==> src/rtl/alarm_trigger.sv <==
// rtl/alarm_trigger.sv - alarm compare, ring/snooze/dismiss sequencing and gated buzzer tone
module alarm_trigger #(
    parameter int RING_SEC   = 60,
    parameter int SNOOZE_SEC = 300,
    parameter int MAX_SNOOZE = 3,
    parameter int TONE_DIV   = 25000
) (
    input  logic        clk,
    input  logic        rst,
    input  logic        clk1sec,
    input  logic [47:0] cur_time,
    input  logic [47:0] bin_alarm,
    input  logic        set_alarm,
    input  logic [3:0]  sw_in,
    output logic        armed,
    output logic        ringing,
    output logic        buzzer,
    output logic        alarm_event,
    output logic [1:0]  snooze_cnt
);

    localparam int                TONE_W     = (TONE_DIV > 1) ? $clog2(TONE_DIV) : 1;
    localparam logic [7:0]        RING_LOAD  = 8'(RING_SEC);
    localparam logic [8:0]        SNZ_LOAD   = 9'(SNOOZE_SEC);
    localparam logic [1:0]        SNZ_MAX    = 2'(MAX_SNOOZE);
    localparam logic [TONE_W-1:0] TONE_LAST  = TONE_W'(TONE_DIV - 1);
    localparam logic [3:0]        SW_SNOOZE  = 4'b0010;
    localparam logic [3:0]        SW_DISMISS = 4'b0001;

    typedef enum logic [2:0] {
        S_IDLE,
        S_ARMED,
        S_RINGING,
        S_SNOOZE,
        S_DONE
    } state_t;

    state_t              state_q, state_d;
    logic                tick_q;
    logic                match_q;
    logic [7:0]          ring_cnt_q, ring_cnt_d;
    logic [8:0]          snz_cnt_q, snz_cnt_d;
    logic [1:0]          snooze_cnt_q, snooze_cnt_d;
    logic                beep_q, beep_d;
    logic                tone_q, tone_d;
    logic [TONE_W-1:0]   tone_cnt_q, tone_cnt_d;
    logic                armed_q, armed_d;
    logic                ringing_q, ringing_d;
    logic                buzzer_q, buzzer_d;
    logic                event_q, event_d;
    logic                enter_ring;

    logic tick;
    logic match;
    logic hit;
    logic btn_snooze;
    logic btn_dismiss;

    // A second starts on the clk where clk1sec is first seen high; a trigger only on match entry
    assign tick        = clk1sec & ~tick_q;
    assign match       = (cur_time == bin_alarm);
    assign hit         = match & ~match_q;
    assign btn_snooze  = (sw_in == SW_SNOOZE);
    assign btn_dismiss = (sw_in == SW_DISMISS);

    // Next-state, counters and registered-output values in priority order: cancel, dismiss, snooze, tick, hit
    always_comb begin
        state_d      = state_q;
        ring_cnt_d   = ring_cnt_q;
        snz_cnt_d    = snz_cnt_q;
        snooze_cnt_d = snooze_cnt_q;
        beep_d       = beep_q;
        tone_d       = tone_q;
        tone_cnt_d   = tone_cnt_q;
        enter_ring   = 1'b0;

        case (state_q)
            S_IDLE: begin
                if (set_alarm && (bin_alarm != 48'd0)) begin
                    state_d = S_ARMED;
                end
            end
            S_ARMED: begin
                if (!set_alarm) begin
                    state_d = S_IDLE;
                end else if (hit) begin
                    enter_ring = 1'b1;
                end
            end
            S_RINGING: begin
                if (!set_alarm) begin
                    state_d = S_IDLE;
                end else if (btn_dismiss) begin
                    state_d = S_DONE;
                end else if (btn_snooze && (snooze_cnt_q < SNZ_MAX)) begin
                    state_d      = S_SNOOZE;
                    snooze_cnt_d = snooze_cnt_q + 2'd1;
                    snz_cnt_d    = SNZ_LOAD;
                end else if (tick) begin
                    // ring_cnt is never 0 here: it is loaded with RING_SEC >= 1 on entry
                    ring_cnt_d = ring_cnt_q - 8'd1;
                    beep_d     = ~beep_q;
                    if (ring_cnt_q == 8'd1) begin
                        state_d = S_DONE;
                    end
                end
            end
            S_SNOOZE: begin
                if (!set_alarm) begin
                    state_d = S_IDLE;
                end else if (btn_dismiss) begin
                    state_d = S_DONE;
                end else if (tick) begin
                    snz_cnt_d = snz_cnt_q - 9'd1;
                    if (snz_cnt_q == 9'd1) begin
                        enter_ring = 1'b1;
                    end
                end
            end
            S_DONE: begin
                // Interlock: a still-held set_alarm must be released before re-arming
                if (!set_alarm) begin
                    state_d = S_IDLE;
                end
            end
            default: begin
                state_d = S_IDLE;
            end
        endcase

        if ((state_d == S_IDLE) || (state_d == S_DONE)) begin
            snooze_cnt_d = 2'd0;
        end

        // Tone divider runs only while staying in RINGING; parked at 0 otherwise
        if ((state_q == S_RINGING) && (state_d == S_RINGING)) begin
            if (tone_cnt_q == TONE_LAST) begin
                tone_cnt_d = '0;
                tone_d     = ~tone_q;
            end else begin
                tone_cnt_d = tone_cnt_q + 1'b1;
            end
        end else begin
            tone_cnt_d = '0;
            tone_d     = 1'b0;
        end

        if (enter_ring) begin
            state_d    = S_RINGING;
            ring_cnt_d = RING_LOAD;
            beep_d     = 1'b1;
            tone_d     = 1'b0;
            tone_cnt_d = '0;
        end

        armed_d   = (state_d == S_ARMED) || (state_d == S_RINGING) || (state_d == S_SNOOZE);
        ringing_d = (state_d == S_RINGING);
        buzzer_d  = ringing_d & beep_d & tone_d;
        event_d   = enter_ring;
    end

    // State, counters, edge detectors and registered outputs
    always_ff @(posedge clk) begin
        if (rst) begin
            state_q      <= S_IDLE;
            tick_q       <= 1'b0;
            match_q      <= 1'b0;
            ring_cnt_q   <= 8'd0;
            snz_cnt_q    <= 9'd0;
            snooze_cnt_q <= 2'd0;
            beep_q       <= 1'b0;
            tone_q       <= 1'b0;
            tone_cnt_q   <= '0;
            armed_q      <= 1'b0;
            ringing_q    <= 1'b0;
            buzzer_q     <= 1'b0;
            event_q      <= 1'b0;
        end else begin
            state_q      <= state_d;
            tick_q       <= clk1sec;
            match_q      <= match;
            ring_cnt_q   <= ring_cnt_d;
            snz_cnt_q    <= snz_cnt_d;
            snooze_cnt_q <= snooze_cnt_d;
            beep_q       <= beep_d;
            tone_q       <= tone_d;
            tone_cnt_q   <= tone_cnt_d;
            armed_q      <= armed_d;
            ringing_q    <= ringing_d;
            buzzer_q     <= buzzer_d;
            event_q      <= event_d;
        end
    end

    assign armed       = armed_q;
    assign ringing     = ringing_q;
    assign buzzer      = buzzer_q;
    assign alarm_event = event_q;
    assign snooze_cnt  = snooze_cnt_q;

endmodule

==> config.mk <==
export PLATFORM = asap7
export DESIGN_NAME = alarm_trigger
export DESIGN_NICKNAME = d
export VERILOG_FILES = /design/src/rtl/alarm_trigger.sv
export SDC_FILE = /design/constraint.sdc
export NUM_CORES = 1
export LEC_CHECK = 0
export BUFFER_PORTS_ARGS = -buffer_cell BUFx4_ASAP7_75t_R
export CAP_MARGIN = 5
export CORE_MARGIN = 2
export CORE_UTILIZATION = 48
export CORNER = BC
export DETAILED_ROUTE_END_ITERATION = 8
export PLACE_DENSITY = 0.76
export SYNTH_ARGS = -nofsm -noshare
export SYNTH_HDL_FRONTEND = slang
export SYNTH_SLANG_ARGS = --single-unit
==> constraint.sdc <==
# times in ps, capacitances in fF
create_clock -name clk -period 206 [get_ports clk]
set_input_delay 10.3 -clock clk [delete_from_list [all_inputs] [get_ports clk]]
set_output_delay 10.3 -clock clk [all_outputs]
set_load 5 [all_outputs]
Yosys cells after proc, flatten, opt, wreduce, memory -nomap -nowiden
Cells that the tools add are included.
Widths: inputs -> output; s select.
{ "totals": {"ff_bits": 45, "input_bits": 104, "out_inout_bits": 6, "word_cells": 114} }
{ "classes": {"addsub": 4, "n_lt_le_gt_ge": 1, "n_eq_ne": 23, "n_mux": 40, "bitwise": 11, "reduce_logical": 21} }
{ "op_table": {"columns": ["operator", "n"], "rows": [
  ["$mux 9", 6],
  ["$eq 48x48->1", 1],
  ["$reduce_bool 48->1", 1],
  ["$mux 6", 6],
  ["$mux 3", 10],
  ["$pmux 9 s2", 1],
  ["$ne 2x2->1 const B", 8],
  ["$add 15x1->15 const B", 1],
  ["$eq 15x15->1 const B", 1],
  ["$eq 3x2->1 const B", 5],
  ["$mux 1", 15],
  ["$pmux 3 s4", 1],
  ["$reduce_and 5->1", 2],
  ["$eq 9x1->1 const B", 1],
  ["$sub 9x1->9 const B", 1],
  ["$eq 8x1->1 const B", 1],
  ["$reduce_bool 2->1", 4],
  ["$sub 8x1->8 const B", 1],
  ["$not 1->1", 7],
  ["$reduce_and 7->1", 1],
  ["$eq 3x1->1 const B", 2],
  ["$eq 3x3->1 const B", 2],
  ["$logic_not 3->1", 2],
  ["$reduce_or 2->1", 3],
  ["10 further kinds", 17]
]} }

Logic depth before layout (Yosys ltp)
Gate-level depths: netlist of run 1.
{ "depth": {"ltp_word": 12, "ltp_mapped": 8} }

Least setup slack after synthesis of run 1
Ideal clock, no wire load.
{ "synth_timing": {"kind": "reg2reg", "from": "reg tone_cnt_q[3]", "to": "reg tone_cnt_q[14]", "setup_ps": 14.9, "arrival_time_ps": 218.8, "setup_slack_ps": -27.6, "path_stages_with_launch": 8, "period_less_slack_ps": 233.6, "path_cell_list": "DFFHQNx1 -> OR5x1 -> BUFx3 -> OR3x1 -> OR5x1 -> OR2x2 -> XOR2x2 -> AND2x4"} }
{ "synth_between": {"elab_chain_len": 2, "elab_cells_between_ends": 3, "cone_classes": "1 x add/sub; 1 x eq/ne; 1 x reduce/logical"} }
{ "synth_lines": {"columns": ["element", "line_no", "source"], "rows": [
  ["start: declaration", "46", "logic [TONE_W-1:0] tone_cnt_q, tone_cnt_d;"],
  ["start signal: assignment", "187", "tone_cnt_q <= tone_cnt_d;"],
  ["branches (longest 2 deep; another with $add 15x1->15)", null, null]
]} }
Parallel ways; which one is timed is not known.
A chain may end at the register's enable or synchronous reset.

Final worst setup path of run 1
{ "layout_timing": {"from": "reg snooze_cnt_q[0], in the netlist snooze_cnt[0]", "to": "reg ring_cnt_q[4]"} }
{ "layout_between": {"elab_chain_len": 4} }
{ "layout_lines": {"columns": ["element", "line_no", "source"], "rows": [
  ["start: declaration", "43", "logic [1:0] snooze_cnt_q, snooze_cnt_d;"],
  ["start signal: assignment", "184", "snooze_cnt_q <= snooze_cnt_d;"],
  ["$lt 2x2->1", "95", "end else if (btn_snooze && (snooze_cnt_q < SNZ_MAX)) begin"],
  ["$logic_and 1x1->1", "95", null],
  ["$ne 2x2->1 (no line)", null, null],
  ["$reduce_and 5->1 (no line)", null, null],
  ["end signal: assignment", "182", "ring_cnt_q <= ring_cnt_d;"],
  ["end: declaration", "41", "logic [7:0] ring_cnt_q, ring_cnt_d;"]
]} }
No other way between the ends.

==> qor.csv, run 1 <==
metric,value,unit
status,completed,
power_density,11700,nW/um2
cp.required,250,ps
grt-ovfl-total,0,
core_area,90.8,um2
crit_path_frequent_cell,AO21x1,
ys_top_cells_by_area,"DFFHQNx1 29%, XNOR2x2 16%, AND3x1 6.8%",
first_iter_violations,83,
path_max_fanout,4,
nets,606,
synth_common_cells,"46 x XNOR2x2, 45 x DFFHQNx1, 35 x AND3x1, 29 x INVx1, 19 x AND4x1",
ys.warnings.count,1,
cts_tree,done,
design_area,63.2,um2
cts-root-buf,BUFx2,
p_sw,174,uW
hold-worst-slack,8.39,ps
ir_drop,4.83,mV
synth_top_area_share,29.2,%
gp_congestion,0.573,
synthFlopType,DFFHQNx1,
drc,0,
htree_levels,2,
critPathBufInv,1,
m2Wirelength,371,um
fin_util,69.6,%
via_per_inst,6.82,
synth_area,45.0,um2
num_vias,3909,
dp.cells,556,
wl_m3,571,um
ctsLongestPathBuffers,2,
netlist_instances,343,
die-area,187,um2
critical-path-top-delay-family,simple AND/OR/NAND/NOR gates,
dp_hpwl,1070,um
async_flop_share,0,%
cts_inserted_buffers,5,
synth-seq-area-share,29.2,%
p_sw_share,23.4,%
slew_headroom,82.8,%
crit_type,reg -> reg,
antenna_left,0,
path_clk_slew,33,ps
syn_area_per_cell,0.131,um2
layoutNonFillerInstCount,573,
p_leak,46.0,nW
cts_num_sinks,45,
grt_max_degree,16,
synth_most_common_cell,XNOR2x2,
drv_slew,0,
grt_usage,7.70,%
dpl_cell_area,61.2,um2
start_util,49.6,%
worst_pin_slew,55.0,ps
wire_per_inst,2.13,um
hold_path_class,in -> reg,
worstPathArrival,245,ps
p_int,567,uW
pre_cts_slack,-2.56,ps
critPathSlowestCell,DFFHQNx1,
yosys.area.top_type,DFFHQNx1,
ys_ff_latch,45,
grt_pass1_vias,3833,
crit_path_max_incr_delay,52,ps
num_io_pins,110,
clk_latency,44,ps
areaGrowthSynthToFinish,40.4,%
die_w,13.7,um
final.min_clock_period,200,ps
wl,1220,um
crit_chain,NOR2x1 > OR5x1 > AND5x1 > BUFx6f > AO21x1 > AO21x1 > OA211x2,
syn-num-nets,447,
max_cap_viol_count,0,
min_period_over_period,97.3,%
rsz0062_at_grt,yes,
combPwrFrac,24.0,%
drt_first_pass_iters,4,
synth_cell_type_count,33,
grt_pass1_wl,1890,um
portBuffers,109,
cp-end-kind,register,
p_clk_share,31.6,%
setup_slack,5.61,ps
layout-drive-gt1-share,54.1,%
critPathLaunchType,register,
setup_viol,0,
fin_skew,6.82,ps
fp-row-count,35,
fmax,4.99,GHz
seqPwrFrac,44.4,%
die-height,13.7,um
n_antenna_cell,0,
wl_m4,152,um
finalHoldViolations,0,
## worst register-to-register path, stage delays in order, from the launching register on
cell and delay (ps):
DFFHQNx1 52, NOR2x1 13, OR5x1 38, AND5x1 27, BUFx6f 17, AO21x1 17
AO21x1 16, OA211x2 25
## cells by family after synthesis
family          Yosys count  synth area share, %
compound gates           53                 14.5
xor+xnor                 55                 19.6
buf+inv                  40                 4.83
flops                    45                 29.2
simple gates            150                 31.9
## what timing repair did
| item | in CTS | in global routing |
|---|---|---|
| hold endpoints to repair | 10 | 1 |
| hold buffers | 5 | 1 |
| gates resized for setup | 0 | 1 |
| setup endpoints to repair | 0 | 14 |
| setup buffers | 0 | 3 |
## sequential cells by signal, indices dropped and copies added, names as in the netlist, 2 cells and up
| name | cells |
|---|---|
| snooze_cnt | 2 |
| snz_cnt_q | 9 |
| tone_cnt_q | 15 |
| ring_cnt_q | 8 |
| state_q | 3 |
## power groups by stage
stage | Sequential, mW | Clock [mW] | Combinational (mW)
floorplan | 0.341 | 0 | 0.0794
global placement | 0.341 | 0 | 0.174
detailed placement | 0.341 | 0 | 0.175
CTS | 0.329 | 0.236 | 0.178
global route | 0.329 | 0.244 | 0.184
finish | 0.329 | 0.234 | 0.178
## layout make-up
class	instances	area, um2
clock buffer	7	0.919
fill	449	27.6
tap	70	2.04
clock inverter	1	0.321
timing repair buffer	161	15.6
inverter	31	1.39
multi-input combinational	258	29.8
sequential	45	13.1
## stage by stage
| stage | power, mW | TNS [ps] |
|---|---|---|
| after floorplan | 0.421 | -29.0 |
| after global placement | 0.515 | -0.285 |
| after detailed placement | 0.517 | -2.56 |
| after CTS | 0.742 | 0 |
| after global routing | 0.757 | -4.31 |
| final | 0.740 | 0 |
## routing by layer
layer | vias up | GRT usage, %
M1 | 1563 | -
M2 | 1990 | 13.4
M3 | 249 | 15.3
M4 | 105 | 4.20
M5 | 2 | 5.02
M6 | 0 | 0
M7 | - | 0
## final timing paths
path,endpoint,slack [ps],depth (start not counted),startpoint
worst min register to register,tone_cnt_q[12],47,2,tone_cnt_q[12]
worst max-delay path,ring_cnt_q[4],6,7,snooze_cnt[0]
worst min-delay path,state_q[2],8,3,set_alarm
worst max register to register,ring_cnt_q[4],6,7,snooze_cnt[0]
## cell usage in the layout (no fill, tap or decap), types with 6 or more instances in the layout
master / synthesis / routed
BUFx4: 0 / 109
OR3x1: 12 / 12
AND5x1: 11 / 11
AND4x1: 19 / 19
NOR2x1: 6 / 6
OR2x2: 9 / 9
AND2x2: 16 / 15
OR5x1: 10 / 10
XOR2x2: 9 / 9
NAND2x1: 16 / 16
XNOR2x2: 46 / 46
OR4x1: 14 / 14
INVx1: 29 / 29
AO21x1: 11 / 11
BUFx2: 6 / 11
DFFHQNx1: 45 / 45
AND3x1: 35 / 35
OAI21x1: 8 / 8
BUFx3: 1 / 45
OA211x2: 9 / 9
Note: power is estimated with default switching activity, not from simulation.
==> run 2, diff against run 1 <==
Settings changed: CORE_MARGIN 2 to default.
==> run 2 against run 1 <==
  * Clock-buffer cell count fell by 2
  * Register-to-register slack lost 4 ps
  * First-iteration DRC count is 19% higher
  * Combinational power about the same
  * Worst setup slack got worse by 4.4 ps
  * Largest cell class unchanged
==> qor.csv, run 2 (synthesis results as in run 1) <==
metric,value,unit,change
status,completed,,
hold-worst-slack,1.59,ps,-6.80 ps
wl_m4,122,um,-20%
largest_register_ffs,15,,unchanged
grt_max_degree,16,,unchanged
rr_startpoint,state_q[0],,
cp-end-kind,register,,
num_io_pins,110,,unchanged
via_per_inst,6.85,,+0.36%
fin_setup_tns,0,ps,unchanged
cts_num_sinks,45,,unchanged
min_period_over_period,99.4,%,+2.2 points
cts_inserted_buffers,5,,unchanged
wire_per_inst,1.95,um,-8.2%
fin_skew,4.30,ps,-2.52 ps
areaGrowthSynthToFinish,39.6,%,
fmax,4.88,GHz,-2.2%
critPathBufInv,1,,unchanged
setup_viol,0,,unchanged
die-height,11.7,um,-15%
cts_tree,done,,
m2Wirelength,384,um,+3.5%
min_path_cells,4,,+1
antenna_left,0,,unchanged
dpl_cell_area,61.6,um2,+0.57%
min_to,snz_cnt_q[6],,
power_density,10600,nW/um2,-9.4%
seqPwrFrac,49.4,%,+5.0 points
critical-path-top-delay-family,simple AND/OR/NAND/NOR gates,,
final_cell_mix,"109 x BUFx4, 47 x BUFx3, 46 x XNOR2x2",,
rsz0062_at_grt,yes,,
pre_cts_slack,-1.18,ps,+1.38 ps
design_area,62.8,um2,-0.62%
combPwrFrac,26.7,%,+2.7 points
fp-row-count,35,,unchanged
dp.cells,560,,+0.72%
layoutNonFillerInstCount,573,,unchanged
nets,607,,+0.17%
worstHoldStart,rst,,
max_cap_viol_count,0,,unchanged
grt_pass1_vias,3842,,+0.23%
ctsLongestPathBuffers,2,,unchanged
htree_levels,2,,unchanged
worstPathArrival,247,ps,+2 ps
regToRegSetupSlack,1,ps,-4 ps
drc,0,,unchanged
finalHoldViolations,0,,unchanged
p_clk_share,23.9,%,-7.7 points
critPathLaunchType,register,,
die-area,136,um2,-27%
r2r_end,ring_cnt_q[5],,
ir_drop,3.65,mV,-24%
setup_slack,1.17,ps,-4.44 ps
drt_first_pass_iters,4,,unchanged
wl,1120,um,-8.2%
num_vias,3923,,+0.36%
cp.required,248,ps,-2 ps
path_clk_slew,33,ps,about the same
hold_path_class,in -> reg,,
core_area,90.8,um2,unchanged
top_regs,"tone_cnt_q: 15 flops, snz_cnt_q: 9 flops, ring_cnt_q: 8 flops",,
grt_pass1_wl,1760,um,-7.1%
layout-drive-gt1-share,54.5,%,+0.40 points
top_register,tone_cnt_q,,
final_common_cell,BUFx4,,
portBuffers,109,,unchanged
fin_util,69.1,%,-0.43 points
dp_hpwl,965,um,-9.6%
clk_latency,43,ps,about the same
crit_type,reg -> reg,,
first_iter_violations,99,,+19%
slew_headroom,83.1,%,+0.30 points
die_w,11.7,um,-15%
final.min_clock_period,205,ps,+4.44 ps
wl_m3,539,um,-5.6%
drv_slew,0,,unchanged
crit_path_max_incr_delay,51,ps,about the same
gp_congestion,0.584,,+1.9%
p_sw_share,26.0,%,+2.5 points
p_leak,45.9,nW,-0.21%
crit_chain,INVx2 > OR3x1 > OR5x1 > OR4x1 > AO21x1 > OA211x2,,
grt_usage,9.94,%,+2.2 points
cts-root-buf,BUFx2,,
power,666,uW,-10%
r2r_cells,6,,-1
worst_pin_slew,54.0,ps,-0.962 ps
p_int,493,uW,-13%
path_max_fanout,5,,+1
start_util,49.6,%,unchanged
critPathSlowestCell,DFFHQNx1,,
grt-ovfl-total,0,,unchanged
p_sw,173,uW,-0.22%
n_antenna_cell,0,,unchanged
## run 2: cell types whose count changed in the layout (fill, tap and decap cells not counted)
cell and change:
AND5x1 -1, AND5x2 +1, BUFx2 -1, BUFx24 -1, BUFx3 +2, BUFx4f -1, CKINVDCx5p33 -1, INVx3 +1
INVx6 +1, OR3x1 -1, OR3x2 +1
## run 2: power by group through the flow
stage | clock, mW | sequential [mW] | combinational [mW]
floorplan | 0 | 0.341 | 0.0794
global placement | 0 | 0.342 | 0.174
detailed placement | 0 | 0.342 | 0.175
CTS | 0.158 | 0.329 | 0.178
global route | 0.167 | 0.329 | 0.184
finish | 0.159 | 0.329 | 0.178
## run 2: routing by layer
metal  vias up  track usage, %  part of all wire (%)
M7           -               0                     0
M6           0               0                     0
M5           0            3.37                   6.4
M4          70            4.37                    11
M3         247            20.7                    48
M2        2042            20.0                    34
M1        1564               -                     -
## run 2: worst register-to-register path, stage delays in order (launching register included)
cell      delay, ps
DFFHQNx1         51
INVx2            13
OR3x1            28
OR5x1            40
OR4x1            33
AO21x1           16
OA211x2          25
## run 2: what timing repair did
action / 4_1_cts / 5_1_grt
setup buffers: 0 / 1
gates resized for setup: 0 / 3
endpoints found under the setup margin: 0 / 12
hold buffers: 5 / 0
endpoints found under the hold margin: 10 / 0
## run 2: worst max path at each step
stage	to	from	depth (start not counted)
floorplan	tone_cnt_q[14]	tone_cnt_q[3]	7
global placement	tone_cnt_q[6]	bin_alarm[37]	7
detailed placement	ring_cnt_q[6]	state_q[0]	6
CTS	ring_cnt_q[6]	state_q[0]	6
global route	ring_cnt_q[5]	state_q[0]	6
finish	ring_cnt_q[5]	state_q[0]	6
## run 2: cell type report
| type | count | area, um2 |
|---|---|---|
| repair buffers | 162 | 15.7 |
| clock buffers | 5 | 0.365 |
| well taps | 70 | 2.04 |
| clock inverters | 2 | 0.190 |
| fillers | 488 | 28.0 |
| multi-input cells | 258 | 30.0 |
| flip-flops and latches | 45 | 13.1 |
| inverters | 31 | 1.39 |
==> run 3, diff against run 2 <==
Settings changed: CORE_ASPECT_RATIO from default to 0.75.
==> run 3 against run 2 <==
  * Die area increased by 0.30%
  * Critical path depth unchanged
  * Clock power increased by 77%
  * Sequential power about the same
  * Global-route usage about the same
  * Clock-buffer cell count increased by 2
  * First-iteration DRC count decreased by 53%
  * Routed wire length decreased by 2.2%
  * Utilization decreased by 0.055 points
  * Sequential cell count unchanged
  * Critical path type unchanged
  * Critical endpoint is now tone_cnt_q[14]
  * Largest cell class unchanged
==> qor.csv, run 3 (synthesis results as in run 1) <==
metric,value,unit,change
status,completed,,
core_area,90.1,um2,-0.80%
wl,1090,um,-2.2%
final_cell_mix,"114 x BUFx4, 46 x XNOR2x2, 45 x DFFHQNx1",,
rsz0062_at_grt,yes,,
clk_latency,45,ps,+3 ps
grtUsagem2,22.1,%,+2.1 points
path_clk_slew,23,ps,-10 ps
seqPwrFrac,41.8,%,-7.6 points
grt_pass1_vias,3722,,-3.1%
finalHoldViolations,0,,unchanged
top_regs,"tone_cnt_q: 15 flops, snz_cnt_q: 9 flops, ring_cnt_q: 8 flops",,
portBuffers,109,,unchanged
slew_headroom,84.0,%,+0.92 points
cp-end-kind,register,,
final_common_cell,BUFx4,,
use_m4,7.33,%,+3.0 points
cts_inserted_buffers,5,,unchanged
layout-drive-gt1-share,53.4,%,-1.0 points
dp.cells,543,,-3.0%
layoutNonFillerInstCount,556,,-3.0%
hold_path_class,in -> reg,,
critPathLaunchType,register,,
fin_util,69.1,%,about the same
areaGrowthSynthToFinish,38.3,%,
max_cap_viol_count,0,,unchanged
cts_tree,done,,
drv_slew,0,,unchanged
power_density,12600,nW/um2,+19%
p_leak,45.5,nW,-0.78%
final.min_clock_period,202,ps,-2.70 ps
grt_usage,9.96,%,+0.019 points
fp-row-count,30,,-14%
die-height,10.4,um,-11%
largest_register_ffs,15,,unchanged
combPwrFrac,22.3,%,-4.4 points
die-area,137,um2,+0.30%
p_int,609,uW,+23%
num_vias,3805,,-3.0%
n_antenna_cell,0,,unchanged
wire_per_inst,1.97,um,+0.76%
min_path_cells,4,,unchanged
cts_num_sinks,45,,unchanged
power,784,uW,+18%
drt_first_pass_iters,3,,-1
crit_type,reg -> reg,,
grt_most_used_layer,M2,,
via_per_inst,6.84,,about the same
start_util,50.0,%,+0.40 points
grt_max_degree,16,,unchanged
first_iter_violations,47,,-53%
gp_congestion,0.556,,-4.8%
min_period_over_period,98.1,%,-1.3 points
cp.required,243,ps,-5 ps
nFillCells,468,,-4.1%
path_max_fanout,4,,-1
die_w,13.2,um,+13%
nets,599,,-1.3%
ctsLongestPathBuffers,2,,unchanged
dp_hpwl,949,um,-1.7%
htree_levels,2,,unchanged
p_sw,175,uW,+1.2%
worst_pin_slew,51.1,ps,-2.93 ps
p_clk_share,35.8,%,+12 points
fin_skew,4.69,ps,+0.387 ps
cts-root-buf,BUFx4,,
ir_drop,6.62,mV,+81%
r2r_cells,6,,unchanged
grt-ovfl-total,0,,unchanged
worstPathArrival,239,ps,-8 ps
drc,0,,unchanged
cts_setup_buffers,0,,unchanged
grt_pass1_wl,1760,um,+0.23%
grt.m3_usage,17.6,%,-3.1 points
fmax,4.95,GHz,+1.3%
p_sw_share,22.4,%,-3.6 points
antenna_left,0,,unchanged
setup_viol,0,,unchanged
num_io_pins,110,,unchanged
top_register,tone_cnt_q,,
[run 3: what timing repair did]
| item | in CTS | in global routing |
|---|---|---|
| endpoints found under the setup margin | 0 | 1 |
| gates resized for setup | 0 | 0 |
| hold buffers | 5 | 0 |
| endpoints found under the hold margin | 9 | 0 |
[run 3: worst paths after layout]
check | start | to | slack [ps]
hold reg to reg | tone_cnt_q[8] | tone_cnt_q[8] | 45
setup / recovery | tone_cnt_q[4] | tone_cnt_q[14] | 4
setup reg to reg | tone_cnt_q[4] | tone_cnt_q[14] | 4
hold / removal | rst | snz_cnt_q[6] | 0.9
[run 3: critical path: stages, from the launching register on]
cell and delay (ps):
DFFHQNx1 40, OR5x1 37, OR3x1 28, OR5x1 31, OR2x2 20, XOR2x2 25
AND2x4 13
[run 3: area by class of cell]
class / instances / area (um2) / area share [%]
clock inverter: 1 / 0.117 / 0.187
tap: 60 / 1.75 / 2.81
inverter: 31 / 1.39 / 2.22
multi-input combinational: 258 / 29.7 / 47.7
timing repair buffer: 154 / 15.0 / 24.1
clock buffer: 7 / 1.18 / 1.90
sequential: 45 / 13.1 / 21.1
[run 3: metal layers]
metal / vias up / part of all wire [%] / wire, um
M5: 0 / 2.3 / 25
M7: - / 0 / 0
M6: 0 / 0 / 0
M1: 1549 / - / -
M2: 1942 / 38 / 414
M4: 25 / 19 / 204
M3: 289 / 41 / 450
[run 3: power groups by stage]
stage | combinational [mW] | sequential, mW | clock (mW)
after floorplan | 0.0794 | 0.341 | 0
after global placement | 0.172 | 0.341 | 0
after detailed placement | 0.173 | 0.341 | 0
after CTS | 0.176 | 0.328 | 0.281
after global routing | 0.181 | 0.328 | 0.292
final | 0.175 | 0.328 | 0.281
[run 3: metrics by stage]
stage	setup slack, ps	area [um2]	setup TNS (ps)	hold slack [ps]
after floorplan	-20.5	45.0	-29.0	13.3
after global placement	3.16	60.6	0	29.1
after detailed placement	1.97	60.6	0	29.5
after CTS	5.04	62.3	0	0.798
after global routing	-1.65	62.3	-1.65	0.897
final	3.86	62.3	0	0.857
